[src/rtl/ss_entrada_n.sv]
// ss_entrada_n -- operand capture front-end for a switch-driven multiplier.
// A bouncing push-button is synchronised and debounced. Each clean press
// captures the switch operands A/B into _A/_B and raises valid until the
// downstream side consumes the pair with ready. A press that arrives while
// an unconsumed pair is pending is dropped and flagged with a one-cycle ovr.
// Optional feature: define SS_ENTRADA_DEBOUNCE_EN to build the debounce
// counter. Without it, db is just s delayed by one flop.
module ss_entrada_n #(
  parameter int WIDTH           = 4,
  parameter int SYNC_STAGES     = 2,
  parameter int DEBOUNCE_CYCLES = 4
) (
  input  logic             clk,
  input  logic             rst,
  input  logic [WIDTH-1:0] A,
  input  logic [WIDTH-1:0] B,
  input  logic             boton,
  input  logic             ready,
  output logic             valid,
  output logic [WIDTH-1:0] _A,
  output logic [WIDTH-1:0] _B,
  output logic             ovr
);

  typedef enum logic {IDLE = 1'b0, HOLD = 1'b1} state_t;

  // Stop elaboration on parameter values the datapath is not sized for.
  if (WIDTH < 2 || WIDTH > 16 || SYNC_STAGES < 2 || SYNC_STAGES > 3 ||
      DEBOUNCE_CYCLES < 1 || DEBOUNCE_CYCLES > 255) begin : g_bad_params
    $error("ss_entrada_n: parameter out of legal range");
  end

  logic [SYNC_STAGES-1:0] sync_q;
  logic                   s;
  logic                   db;
  logic                   db_d;
  logic                   press;
  state_t                 state;

  assign s = sync_q[SYNC_STAGES-1];

  // Synchroniser chain that brings the raw button into the clk domain.
  // NOTE: every sequential block uses non-blocking assignments. Each flop then
  // samples the value its neighbour held before the edge, which is what makes
  // this a shift chain rather than a single flop.
  always_ff @(posedge clk or posedge rst) begin
    if (rst) sync_q <= '0;
    else     sync_q <= {sync_q[SYNC_STAGES-2:0], boton};
  end

`ifdef SS_ENTRADA_DEBOUNCE_EN
  localparam logic [7:0] CNT_LAST = 8'(DEBOUNCE_CYCLES - 1);
  logic [7:0] cnt;

  // Debounce: db flips only after DEBOUNCE_CYCLES consecutive samples of s
  // that disagree with it. Any agreeing sample restarts the count.
  always_ff @(posedge clk or posedge rst) begin
    if (rst) begin
      cnt <= '0;
      db  <= 1'b0;
    end else if (s == db) begin
      cnt <= '0;
    end else if (cnt == CNT_LAST) begin
      cnt <= '0;
      db  <= ~db;
    end else begin
      cnt <= cnt + 8'd1;
    end
  end
`else
  // Without debounce: db is simply s delayed by one flop.
  always_ff @(posedge clk or posedge rst) begin
    if (rst) db <= 1'b0;
    else     db <= s;
  end
`endif

  // Delayed copy of db. Its rising edge is the press event.
  always_ff @(posedge clk or posedge rst) begin
    if (rst) db_d <= 1'b0;
    else     db_d <= db;
  end

  assign press = db & ~db_d;

  // Handshake FSM. The outputs are registered alongside the state.
  always_ff @(posedge clk or posedge rst) begin
    if (rst) begin
      state <= IDLE;
      valid <= 1'b0;
      _A    <= '0;
      _B    <= '0;
      ovr   <= 1'b0;
    end else begin
      ovr <= 1'b0;
      case (state)
        IDLE: begin
          // ready is deliberately ignored while no pair is pending.
          if (press) begin
            _A    <= A;
            _B    <= B;
            state <= HOLD;
            valid <= 1'b1;
          end
        end
        HOLD: begin
          if (press && ready) begin
            // The pending pair is consumed on this edge, so the new press
            // can take its place without a gap in valid.
            _A <= A;
            _B <= B;
          end else if (press) begin
            ovr <= 1'b1;
          end else if (ready) begin
            state <= IDLE;
            valid <= 1'b0;
          end
        end
      endcase
    end
  end

endmodule

[config.mk]
export PLATFORM = ihp-sg13g2
export DESIGN_NAME = ss_entrada_n
export DESIGN_NICKNAME = d
export VERILOG_FILES = /design/src/rtl/ss_entrada_n.sv
export SDC_FILE = /design/constraint.sdc
export NUM_CORES = 1
export LEC_CHECK = 0
export BUFFER_PORTS_ARGS = -buffer_cell sg13g2_buf_1
export CAP_MARGIN = 20
export CORE_AREA = 20 20 83 86
export CTS_CLUSTER_SIZE = 5
export DETAILED_ROUTE_END_ITERATION = 6
export DIE_AREA = 0 0 103 106
export GPL_ROUTABILITY_DRIVEN = 0
export PLACE_DENSITY = 0.58
export RECOVER_POWER = 100
export SLEW_MARGIN = 20
export SYNTH_ARGS = -nofsm -noshare
export SYNTH_HDL_FRONTEND = slang
export SYNTH_SLANG_ARGS = --single-unit
[constraint.sdc]
create_clock -name clk -period 0.9 [get_ports clk]
set_input_delay 0.09 -clock clk [delete_from_list [all_inputs] [get_ports clk]]
set_output_delay 0.09 -clock clk [all_outputs]
set_load 0.02 [all_outputs]
## Yosys cells after proc, flatten, opt, wreduce, memory -nomap -nowiden

Cells that the tools add are included.

| cells by class | value |
|---|---|
| add/subtract/negate cells | 0 |
| $mul | 0 |
| div/mod/pow operators | 0 |
| magnitude comparators | 0 |
| equality and inequality tests | 5 |
| shift-type cells | 0 |
| muxes and demuxes | 18 |
| bitwise logic cells | 3 |
| reductions and logical operators | 3 |

Operator list:

| cell | count |
|---|---|
| $mux 4 | 4 |
| $pmux 4 s2 | 2 |
| $mux 1 | 10 |
| $ne 2x2->1 const B | 4 |
| $pmux 1 s2 | 2 |
| $reduce_and 4->1 | 1 |
| $ne 2x1->1 const B | 1 |
| $not 1->1 | 2 |
| $reduce_and 2->1 | 1 |
| $and 1x1->1 | 1 |
| $logic_and 1x1->1 | 1 |

| word-level totals | value |
|---|---|
| flip-flop bits (word level) | 15 |
| bits in latches | 0 |
| memory bits (writable) | 0 |
| bits in read-only memories | 0 |
| output and inout bits | 10 |
| word-level logic and storage cells | 37 |
| memories kept | 0 |

## Logic depth before layout (Yosys ltp)

Gate-level depths: netlist of the first run.

| depth | value |
|---|---|
| depth after elaboration | 5 |
| depth in mapped cells | 4 |
| gate-level depth less buffers | 3 |

## Worst setup path before layout of the first run

Ideal clock, no wire load.

| timing path | value |
|---|---|
| path type | reg2reg |
| from | register db_d |
| to | register _A[0] |
| arrival | 577 ps |
| path slack | 201 ps |
| cell stages (with the launch flop) | 5 |
| clock period less this slack | 699 ps |
| cells stage by stage | dfrbpq_1 -> nand2b_1 -> nor2b_2 -> buf_8 -> mux2_1 |

| between the ends | value |
|---|---|
| cells in the longest elaborated chain, start to end | 5 |

Ends and longest elaborated chain:

| element | line | RTL |
|---|---|---|
| start: declaration | 36 | `logic db_d;` |
| start signal: assignment | 80 | `if (rst) db_d <= 1'b0;` |
| start signal: assignment | 81 | `else db_d <= db;` |
| $not 1->1 * | 84 | `assign press = db & ~db_d;` |
| $and 1x1->1 * | 84 |  |
| $logic_and 1x1->1 | 107 | `if (press && ready) begin` |
| $ne 2x1->1 (no source line) | - |  |
| $reduce_and 2->1 (no source line) * | - |  |
| end signal: assignment | 91 | `_A <= '0;` |
| end signal: assignment | 100 | `_A <= A;` |
| end signal: assignment | 110 | `_A <= A;` |
| end: declaration | 20 | `output logic [WIDTH-1:0] _A,` |

Mark *: on every way between the ends. The rest lies on a longest branch, timed or not.
A chain may end at the register's enable or synchronous reset.

## Worst setup path in the final report of the first run

| timing path | value |
|---|---|
| from | register db_d |
| to | register _B[1] |

| between the ends | value |
|---|---|
| cells in the longest elaborated chain, start to end | 5 |

Ends and longest elaborated chain:

| element | line | RTL |
|---|---|---|
| $not 1->1 * | 84 |  |
| $and 1x1->1 * | 84 |  |
| $logic_and 1x1->1 | 107 |  |
| $ne 2x1->1 (no source line) | - |  |
| $reduce_and 2->1 (no source line) * | - |  |
| end signal: assignment | 92 | `_B <= '0;` |
| end signal: assignment | 101 | `_B <= B;` |
| end signal: assignment | 111 | `_B <= B;` |
| end: declaration | 21 | `output logic [WIDTH-1:0] _B,` |

Marked as above.

==> results_dict.tcl, run 1 <==
set metrics [dict create \
    status "complete, no violations" \
    post_drt_wl_per_cell_um 24.3 \
    maxCapViolations 0 \
    leakage_nw 165 \
    final_util_pct 32.4 \
    crit_chain "nand2b_1 -> nor2b_1 -> buf_8 -> mux2_1" \
    cts_tree "built" \
    seq_area_frac_synth_pct 73.6 \
    timing.rr.start "db_d" \
    rsz0062_at_grt "no" \
    synth_compound_area_share_pct 2.00 \
    overflow 0 \
    syn_to_final_growth_pct 22.4 \
    synth_mux_area_share_pct 14.5 \
    diodes 0 \
    grt_pass1_wl_um 2470 \
    finalMaxSlewViolations 0 \
    drt_wl_total_um 1550 \
    synth-xor-area-share_pct 0 \
    dp_slack_ns 0.0411 \
    crit_path_top_delay_cell "dfrbpq_1" \
    setup.worst_path.end_class "flop" \
    die_h_um 106 \
    min_from "B[0]" \
    final-setup-viol-count 0 \
    cts_resized 0 \
    drt_pre_antenna_iters 2 \
    hp-class "input port to flop" \
    comb_power_share_pct 11.7 \
    wl_metal4_um 0 \
    swShare_pct 17.8 \
    syn-cell-area_um2 998 \
    cts_buffers 5 \
    nWellTaps 0 \
    wl_metal3_um 866 \
    hold-worst-slack_ns 0.0940 \
    hold_path_depth 2 \
    final_nets 77 \
    p_seq_share_pct 70.6 \
    drc 0 \
    cpPeakStageDelay_ns 0.19 \
    fin_crit_ns 0.795 \
    crit_type "flop to flop" \
    pwr-share-clk_pct 17.8 \
    crit_path_start_kind "flop" \
    wl_metal2_um 687 \
    cts_sinks 15 \
    p_int_mw 1.18 \
    fp-row-count 16 \
    vias_per_cell 5.06 \
    synthCells 35 \
    slew_headroom_pct 91.5 \
    final_area_um2 1220 \
    cp.required_ns 0.96 \
    drv_fanout 0 \
    post_dp_cell_area_um2 1150 \
    grt_antenna_before_repair 0 \
    fin_ws_ns 0.105 \
    clk-insertion-delay-late_ns 0.18 \
    cts_htree_levels 2 \
    worstMarginPinSlew_ns 0.212 \
    core_area_um2 3770 \
    yosys_warnings 1 \
    p_sw_mw 0.256 \
    die_w_um 103 \
    initialDrtViolationCount 12 \
    crit_path_max_fanout 8 \
    fin_crit_sh_pct 88.4 \
    initial_core_util_pct 26.4 \
    setup_tns_ns 0 \
    pin_count 22 \
    grt_max_degree 9 \
    io_buffers 21 \
    whs_endpoint "_B[0]" \
    grt_pass1_vias 367 \
    arrival_ns 0.86 \
    vias 324 \
    drive_above_1_share_pct 10.9 \
    track_usage_pct 2.41 \
    hold_viol 0 \
    die-area_um2 10900 \
    antenna_left 0 \
    synth_comb_area_leader "multiplexers" \
    hpwl_um 1260 \
    yosys_register_bits 15 \
    powerDensity_nw_per_um2 1180 \
    critical-path-top-delay-family "simple AND/OR/NAND/NOR gates" \
    yosysUniqueCellTypes 11 \
    synth-simple-area-share_pct 5.82 \
    clock_skew_ns 0.00158 \
    rr_endpoint "_B[1]" \
    peakVddDrop_mv 6.89 \
    cp_num_buf_inv 1 \
    r2r_cells 4 \
    synth_fp_nets 47 \
    clk_pin_slew_ns 0.05 \
    synth.avg_cell_area_um2 28.5 \
    rrSetupSlack_ns 0.10 \
    cts_root_buf "buf_2" \
    max_freq_ghz 1.26 \
    max-clock-path-buffers 2 \
]
[cell usage in the layout (no fill, tap or decap), types with 2 or more instances in the layout]
cell,netlist,final
buf_2,0,5
mux2_1,8,8
dfrbpq_1,15,15
nand2_1,2,2
inv_1,3,4
buf_1,0,22
[per-layer routing]
| layer | global-route usage, % | part of all wire, % | vias to the layer above |
|---|---|---|---|
| Metal5 | 0 | 0 | - |
| Metal4 | 0 | 0 | 0 |
| Metal3 | 4.51 | 56 | 0 |
| Metal2 | 5.20 | 44 | 139 |
| Metal1 | - | - | 185 |
[power groups by stage]
stage / registers, mW / clock network [mW] / logic [mW]
floorplan: 1.06 / 0 / 0.0662
global placement: 1.03 / 0 / 0.170
detailed placement: 1.03 / 0 / 0.172
CTS: 1.02 / 0.261 / 0.173
global route: 1.02 / 0.293 / 0.183
finish: 1.01 / 0.255 / 0.168
[how the worst max path moves through the flow]
| stage | slack (ns) | from | cells after the start | endpoint |
|---|---|---|---|---|
| floorplan | 0.20 | db_d | 4 | _A[0] |
| global placement | 0.07 | db_d | 3 | _B[2] |
| detailed placement | 0.04 | db_d | 3 | _B[1] |
| CTS | 0.04 | db_d | 3 | _B[1] |
| global route | 0.07 | db_d | 4 | _B[1] |
| finish | 0.10 | db_d | 4 | _B[1] |
[repair_timing]
| action | 4_1_cts | 5_1_grt |
|---|---|---|
| endpoints found under the setup margin | 0 | 1 |
| hold buffers | 1 | 0 |
| setup buffers | 0 | 1 |
| hold endpoints to repair | 1 | 0 |
[final cells by class]
| class | instances | area [um^2] |
|---|---|---|
| clock buffers | 5 | 45.4 |
| clock inverters | 1 | 5.44 |
| fillers | 246 | 2550 |
| inverters | 3 | 16.3 |
| multi-input cells | 16 | 220 |
| flip-flops and latches | 15 | 735 |
| repair buffers | 24 | 200 |
[cells by family after synthesis]
group	count (synthesis)
flops	15
mux	8
simple gates	6
buf+inv	4
compound gates	2
[Yosys cell counts, drive strengths merged]
| cell type | count | area (um^2) |
|---|---|---|
| a22oi | 1 | 10.8 |
| buf | 1 | 23.6 |
| inv | 3 | 16.3 |
| dfrbpq | 15 | 735 |
| mux2 | 8 | 145 |
| nor2b | 1 | 12.7 |
| a21oi | 1 | 9.07 |
| nor2 | 1 | 7.26 |
| nand2 | 2 | 14.5 |
| nand2b | 2 | 23.6 |
[stage by stage]
stage               instances  total power, mW
floorplan                  35             1.13
global placement           56             1.20
detailed placement         56             1.20
CTS                        63             1.45
global route               64             1.50
finish                     64             1.44
[flip-flops by register name, indices dropped and copies added, names as in the netlist]
register	cells
_A	4
_B	4
sync_q	2
db	1
db_d	1
ovr	1
state	1
valid	1
[worst register-to-register path: stages, from the launching register on]
cell	delay, ns
dfrbpq_1	0.19
nand2b_1	0.12
nor2b_1	0.11
buf_8	0.11
mux2_1	0.15
(Power assumes the default switching activity.)
==> run 2: changes to the inputs <==
--- a/config.mk
+++ b/config.mk
@@ -9,6 +9,6 @@
 export CAP_MARGIN = 20
-export CORE_AREA = 20 20 83 86
+export CORE_AREA = 18 18 81 84
 export CTS_CLUSTER_SIZE = 5
 export DETAILED_ROUTE_END_ITERATION = 6
-export DIE_AREA = 0 0 103 106
+export DIE_AREA = 0 0 99 102
 export GPL_ROUTABILITY_DRIVEN = 0
==> constraint.sdc (replaced) <==
create_clock -name clk -period 0.9 [get_ports clk]
set_input_delay 0.18 -clock clk [delete_from_list [all_inputs] [get_ports clk]]
set_output_delay 0.18 -clock clk [all_outputs]
set_load 0.02 [all_outputs]
==> results_dict.tcl, run 2 (synthesized netlist as in run 1, its figures left out) <==
set metrics [dict create \
    grt_pass1_wl_um 2610 \
    io_buffers 21 \
    grt_pass1_vias 376 \
    die_w_um 99 \
    reg.largest.list "_A: 4 flops, _B: 4 flops, sync_q: 2 flops" \
    final_cell_mix "buf_1 (22), dfrbpq_1 (15), mux2_1 (8), buf_2 (5), inv_1 (4)" \
    swShare_pct 17.9 \
    cts_resized 0 \
    clock_skew_ns 0.00344 \
    setup.worst_path.end_class "flop" \
    final_nets 76 \
    leakage_nw 180 \
    cts_hold_buffers 0 \
    initialDrtViolationCount 13 \
    drive_above_1_share_pct 11.1 \
    cts_tree "built" \
    maxCapViolations 0 \
    powerDensity_nw_per_um2 1190 \
    p_sw_mw 0.256 \
    design_power_total_mw 1.44 \
    diodes 0 \
    core_area_um2 4010 \
    peakVddDrop_mv 9.14 \
    rsz0062_at_grt "no" \
    nWellTaps 0 \
    fin_crit_ns 0.781 \
    pwr-share-clk_pct 17.5 \
    hp-class "input port to flop" \
    fp-row-count 17 \
    post_drt_wl_per_cell_um 26.7 \
    final_area_um2 1200 \
    worstMarginPinSlew_ns 0.238 \
    die_h_um 102 \
    crit_path_start_kind "flop" \
    wl_metal4_um 15 \
    wl_metal3_um 759 \
    cts_root_buf "buf_2" \
    wl_metal2_um 907 \
    multi_input_area_um2 220 \
    final_util_pct 30.0 \
    final_common_cell "buf_1" \
    slew_headroom_pct 90.5 \
    track_usage_pct 2.78 \
    hold_viol 0 \
    pin_count 22 \
    max_freq_ghz 1.28 \
    fin_crit_sh_pct 86.8 \
    drt_pre_antenna_iters 4 \
    clk_pin_slew_ns 0.05 \
    cts_sinks 15 \
    cp.required_ns 0.96 \
    fillers 268 \
    status "complete, no violations" \
    overflow 0 \
    grt_antenna_before_repair 0 \
    max-clock-path-buffers 2 \
    finalMaxSlewViolations 0 \
    fin_ws_ns 0.119 \
    drc 0 \
    grt_max_degree 9 \
    die-area_um2 10100 \
    post_dp_cell_area_um2 1170 \
    crit_type "flop to flop" \
    drv_fanout 0 \
    antenna_left 0 \
    final-setup-viol-count 0 \
    arrival_ns 0.84 \
    syn_to_final_growth_pct 20.7 \
    crit_path_max_fanout 8 \
    p_int_mw 1.18 \
    comb_power_share_pct 11.8 \
    drt_wl_total_um 1680 \
    cts_htree_levels 2 \
    seq_area_um2 735 \
    clk-insertion-delay-late_ns 0.17 \
    setup_tns_ns 0 \
    dp_slack_ns 0.0511 \
    cts_setup_buffers 0 \
    p_seq_share_pct 70.7 \
    initial_core_util_pct 24.9 \
    cts_buffers 5 \
    hpwl_um 1350 \
    vias_per_cell 5.03 \
    vias 317 \
]
## run 2: cell count changes in the layout (fill, tap and decap cells not counted), sizes merged
cell,before,now
dlygate4sd3,1,0
## run 2: power by group through the flow
stage | Combinational, mW | Sequential (mW) | Clock (mW)
3_3_place_gp | 0.175 | 1.03 | 0
2_1_floorplan | 0.0662 | 1.06 | 0
5_1_grt | 0.186 | 1.02 | 0.295
3_5_place_dp | 0.180 | 1.03 | 0
4_1_cts | 0.180 | 1.02 | 0.264
6_report | 0.169 | 1.01 | 0.252
## run 2: layout make-up
type                       instances  area share (%)
sequential                        15            61.0
timing repair buffer              23            15.2
inverter                           3            1.36
clock inverter                     1           0.452
clock buffer                       5            3.77
multi-input combinational         16            18.2
## run 2: final timing paths
path                                start        end  slack, ns  cells after the start
worst max-delay path                 db_d      _B[3]       0.12                      4
worst min-delay path                boton  sync_q[0]       0.09                      1
worst max register to register       db_d      _B[3]       0.12                      4
worst min register to register  sync_q[0]  sync_q[1]       0.20                      0
max in group asynchronous             rst      state       0.23                      3
min in group asynchronous             rst      _B[3]       0.37                      2
## run 2: critical path: stages (launching register included)
cell	delay [ns]
dfrbpq_1	0.18
nand2b_1	0.11
nor2b_1	0.11
buf_8	0.11
mux2_1	0.16
## run 2: stage by stage
step / instances / hold WS [ns]
6_report: 63 / 0.0888
5_1_grt: 63 / 0.0564
4_1_cts: 63 / 0.0774
3_5_place_dp: 57 / 0.187
3_3_place_gp: 57 / 0.185
2_1_floorplan: 35 / 0.184
## run 2: metal layers
layer | share of wire [%] | GRT usage (%) | vias up
Metal3 | 45 | 4.83 | 2
Metal4 | 0.89 | 0 | 0
Metal2 | 54 | 6.44 | 131
Metal5 | 0 | 0 | -
Metal1 | - | - | 184
==> run 3: changes to the inputs <==
HOLD_SLACK_MARGIN = 0.1   (was not set)
==> results_dict.tcl, run 3 (synthesized netlist as in run 1, its figures left out) <==
set metrics [dict create \
    timing.rr.start "db_d" \
    grt_pass1_vias 380 \
    hold_path_depth 2 \
    whs_endpoint "_A[2]" \
    wl_metal3_um 760 \
    core_area_um2 4010 \
    finalMaxSlewViolations 0 \
    rsz0062_at_grt "no" \
    die_w_um 99 \
    final_cell_mix "buf_1 (22), dfrbpq_1 (15), mux2_1 (8), buf_2 (5), inv_1 (4)" \
    vias_per_cell 4.98 \
    clk_pin_slew_ns 0.05 \
    crit_path_top_delay_cell "dfrbpq_1" \
    vias 319 \
    reg.largest.list "_A: 4 flops, _B: 4 flops, sync_q: 2 flops" \
    hold_viol 0 \
    hp-class "input port to flop" \
    hpwl_um 1350 \
    status "complete, no violations" \
    fillers 266 \
    track_usage_pct 2.82 \
    fin_ws_ns 0.119 \
    cp.required_ns 0.96 \
    fp-row-count 17 \
    initial_core_util_pct 24.9 \
    die_h_um 102 \
    syn_to_final_growth_pct 22.4 \
    seq_area_um2 735 \
    dp_slack_ns 0.0511 \
    pin_count 22 \
    drc 0 \
    powerDensity_nw_per_um2 1180 \
    drt_pre_antenna_iters 3 \
    clk-insertion-delay-late_ns 0.17 \
    post_drt_wl_per_cell_um 26.4 \
    grt_max_degree 9 \
    maxCapViolations 0 \
    arrival_ns 0.84 \
    cts_root_buf "buf_2" \
    cts_resized 0 \
    cts_sinks 15 \
    die-area_um2 10100 \
    diodes 0 \
    clock_skew_ns 0.00344 \
    grt_pass1_wl_um 2660 \
    wl_metal4_um 15 \
    rrSetupSlack_ns 0.12 \
    grt_antenna_before_repair 0 \
    final-setup-viol-count 0 \
    worstMarginPinSlew_ns 0.237 \
    crit_chain "nand2b_1 -> nor2b_1 -> buf_8 -> mux2_1" \
    fin_crit_sh_pct 86.8 \
    rr_endpoint "_B[3]" \
    nWellTaps 0 \
    crit_path_max_fanout 8 \
    final_common_cell "buf_1" \
    io_buffers 21 \
    initialDrtViolationCount 13 \
    antenna_left 0 \
    setup_tns_ns 0 \
    cts_htree_levels 2 \
    final_nets 77 \
    min_from "A[2]" \
    final_util_pct 30.5 \
    cts_buffers 5 \
    crit_type "flop to flop" \
    fin_crit_ns 0.781 \
    drive_above_1_share_pct 10.9 \
    cts_tree "built" \
    slew_headroom_pct 90.5 \
    drt_wl_total_um 1690 \
    setup.worst_path.end_class "flop" \
    cpPeakStageDelay_ns 0.18 \
    hold-worst-slack_ns 0.194 \
    peakVddDrop_mv 9.14 \
    multi_input_area_um2 220 \
    overflow 0 \
    wl_metal2_um 917 \
    crit_path_start_kind "flop" \
    drv_fanout 0 \
    max_freq_ghz 1.28 \
    r2r_cells 4 \
    max-clock-path-buffers 2 \
    leakage_nw 179 \
]
[run 3: worst max path at each step]
stage                     startpoint  endpoint  depth (start not counted)
final                           db_d     _B[3]                          4
after detailed placement       ready     _B[3]                          5
after global placement         ready     _A[0]                          5
after global routing              db     _B[3]                          4
after CTS                         db     _B[3]                          4
after floorplan                ready     _A[0]                          4
[run 3: stage by stage]
| stage | cells | total power [mW] | cell area [um^2] |
|---|---|---|---|
| final | 64 | 1.44 | 1220 |
| after global routing | 64 | 1.51 | 1220 |
| after CTS | 64 | 1.46 | 1240 |
| after detailed placement | 57 | 1.21 | 1170 |
| after global placement | 57 | 1.20 | 1170 |
| after floorplan | 35 | 1.13 | 998 |
[run 3: report_power, final]
part | internal [mW] | switching, mW | total, mW
clock network | 0.113 | 0.139 | 0.252
logic | 0.0794 | 0.0926 | 0.172
registers | 0.989 | 0.0252 | 1.01
total | 1.18 | 0.257 | 1.44
[run 3: cell type report]
class	count	area share [%]
Clock buffer	5	3.71
Clock inverter	1	0.446
Inverter	3	1.34
Multi-Input combinational cell	16	18.0
Sequential cell	15	60.2
Timing Repair Buffer	24	16.3
[run 3: layer usage]
metal | track usage (%) | vias to the layer above | part of all wire, %
Metal5 | 0 | - | 0
Metal4 | 0 | 0 | 0.89
Metal3 | 4.87 | 2 | 45
Metal2 | 6.54 | 131 | 54
Metal1 | - | 186 | -
[run 3: worst max-delay path: cells and delay by family, from the launching register on]
family                 cells  cell delay [ns]
buffers and inverters      1             0.11
muxes                      1             0.16
and+or+nand+nor            2             0.22
DFF                        1             0.18
[run 3: what timing repair did]
item / in CTS / in global routing
hold endpoints to repair: 1 / 0
hold buffers: 1 / 0
endpoints found under the setup margin: 0 / 0
setup buffers: 0 / 0
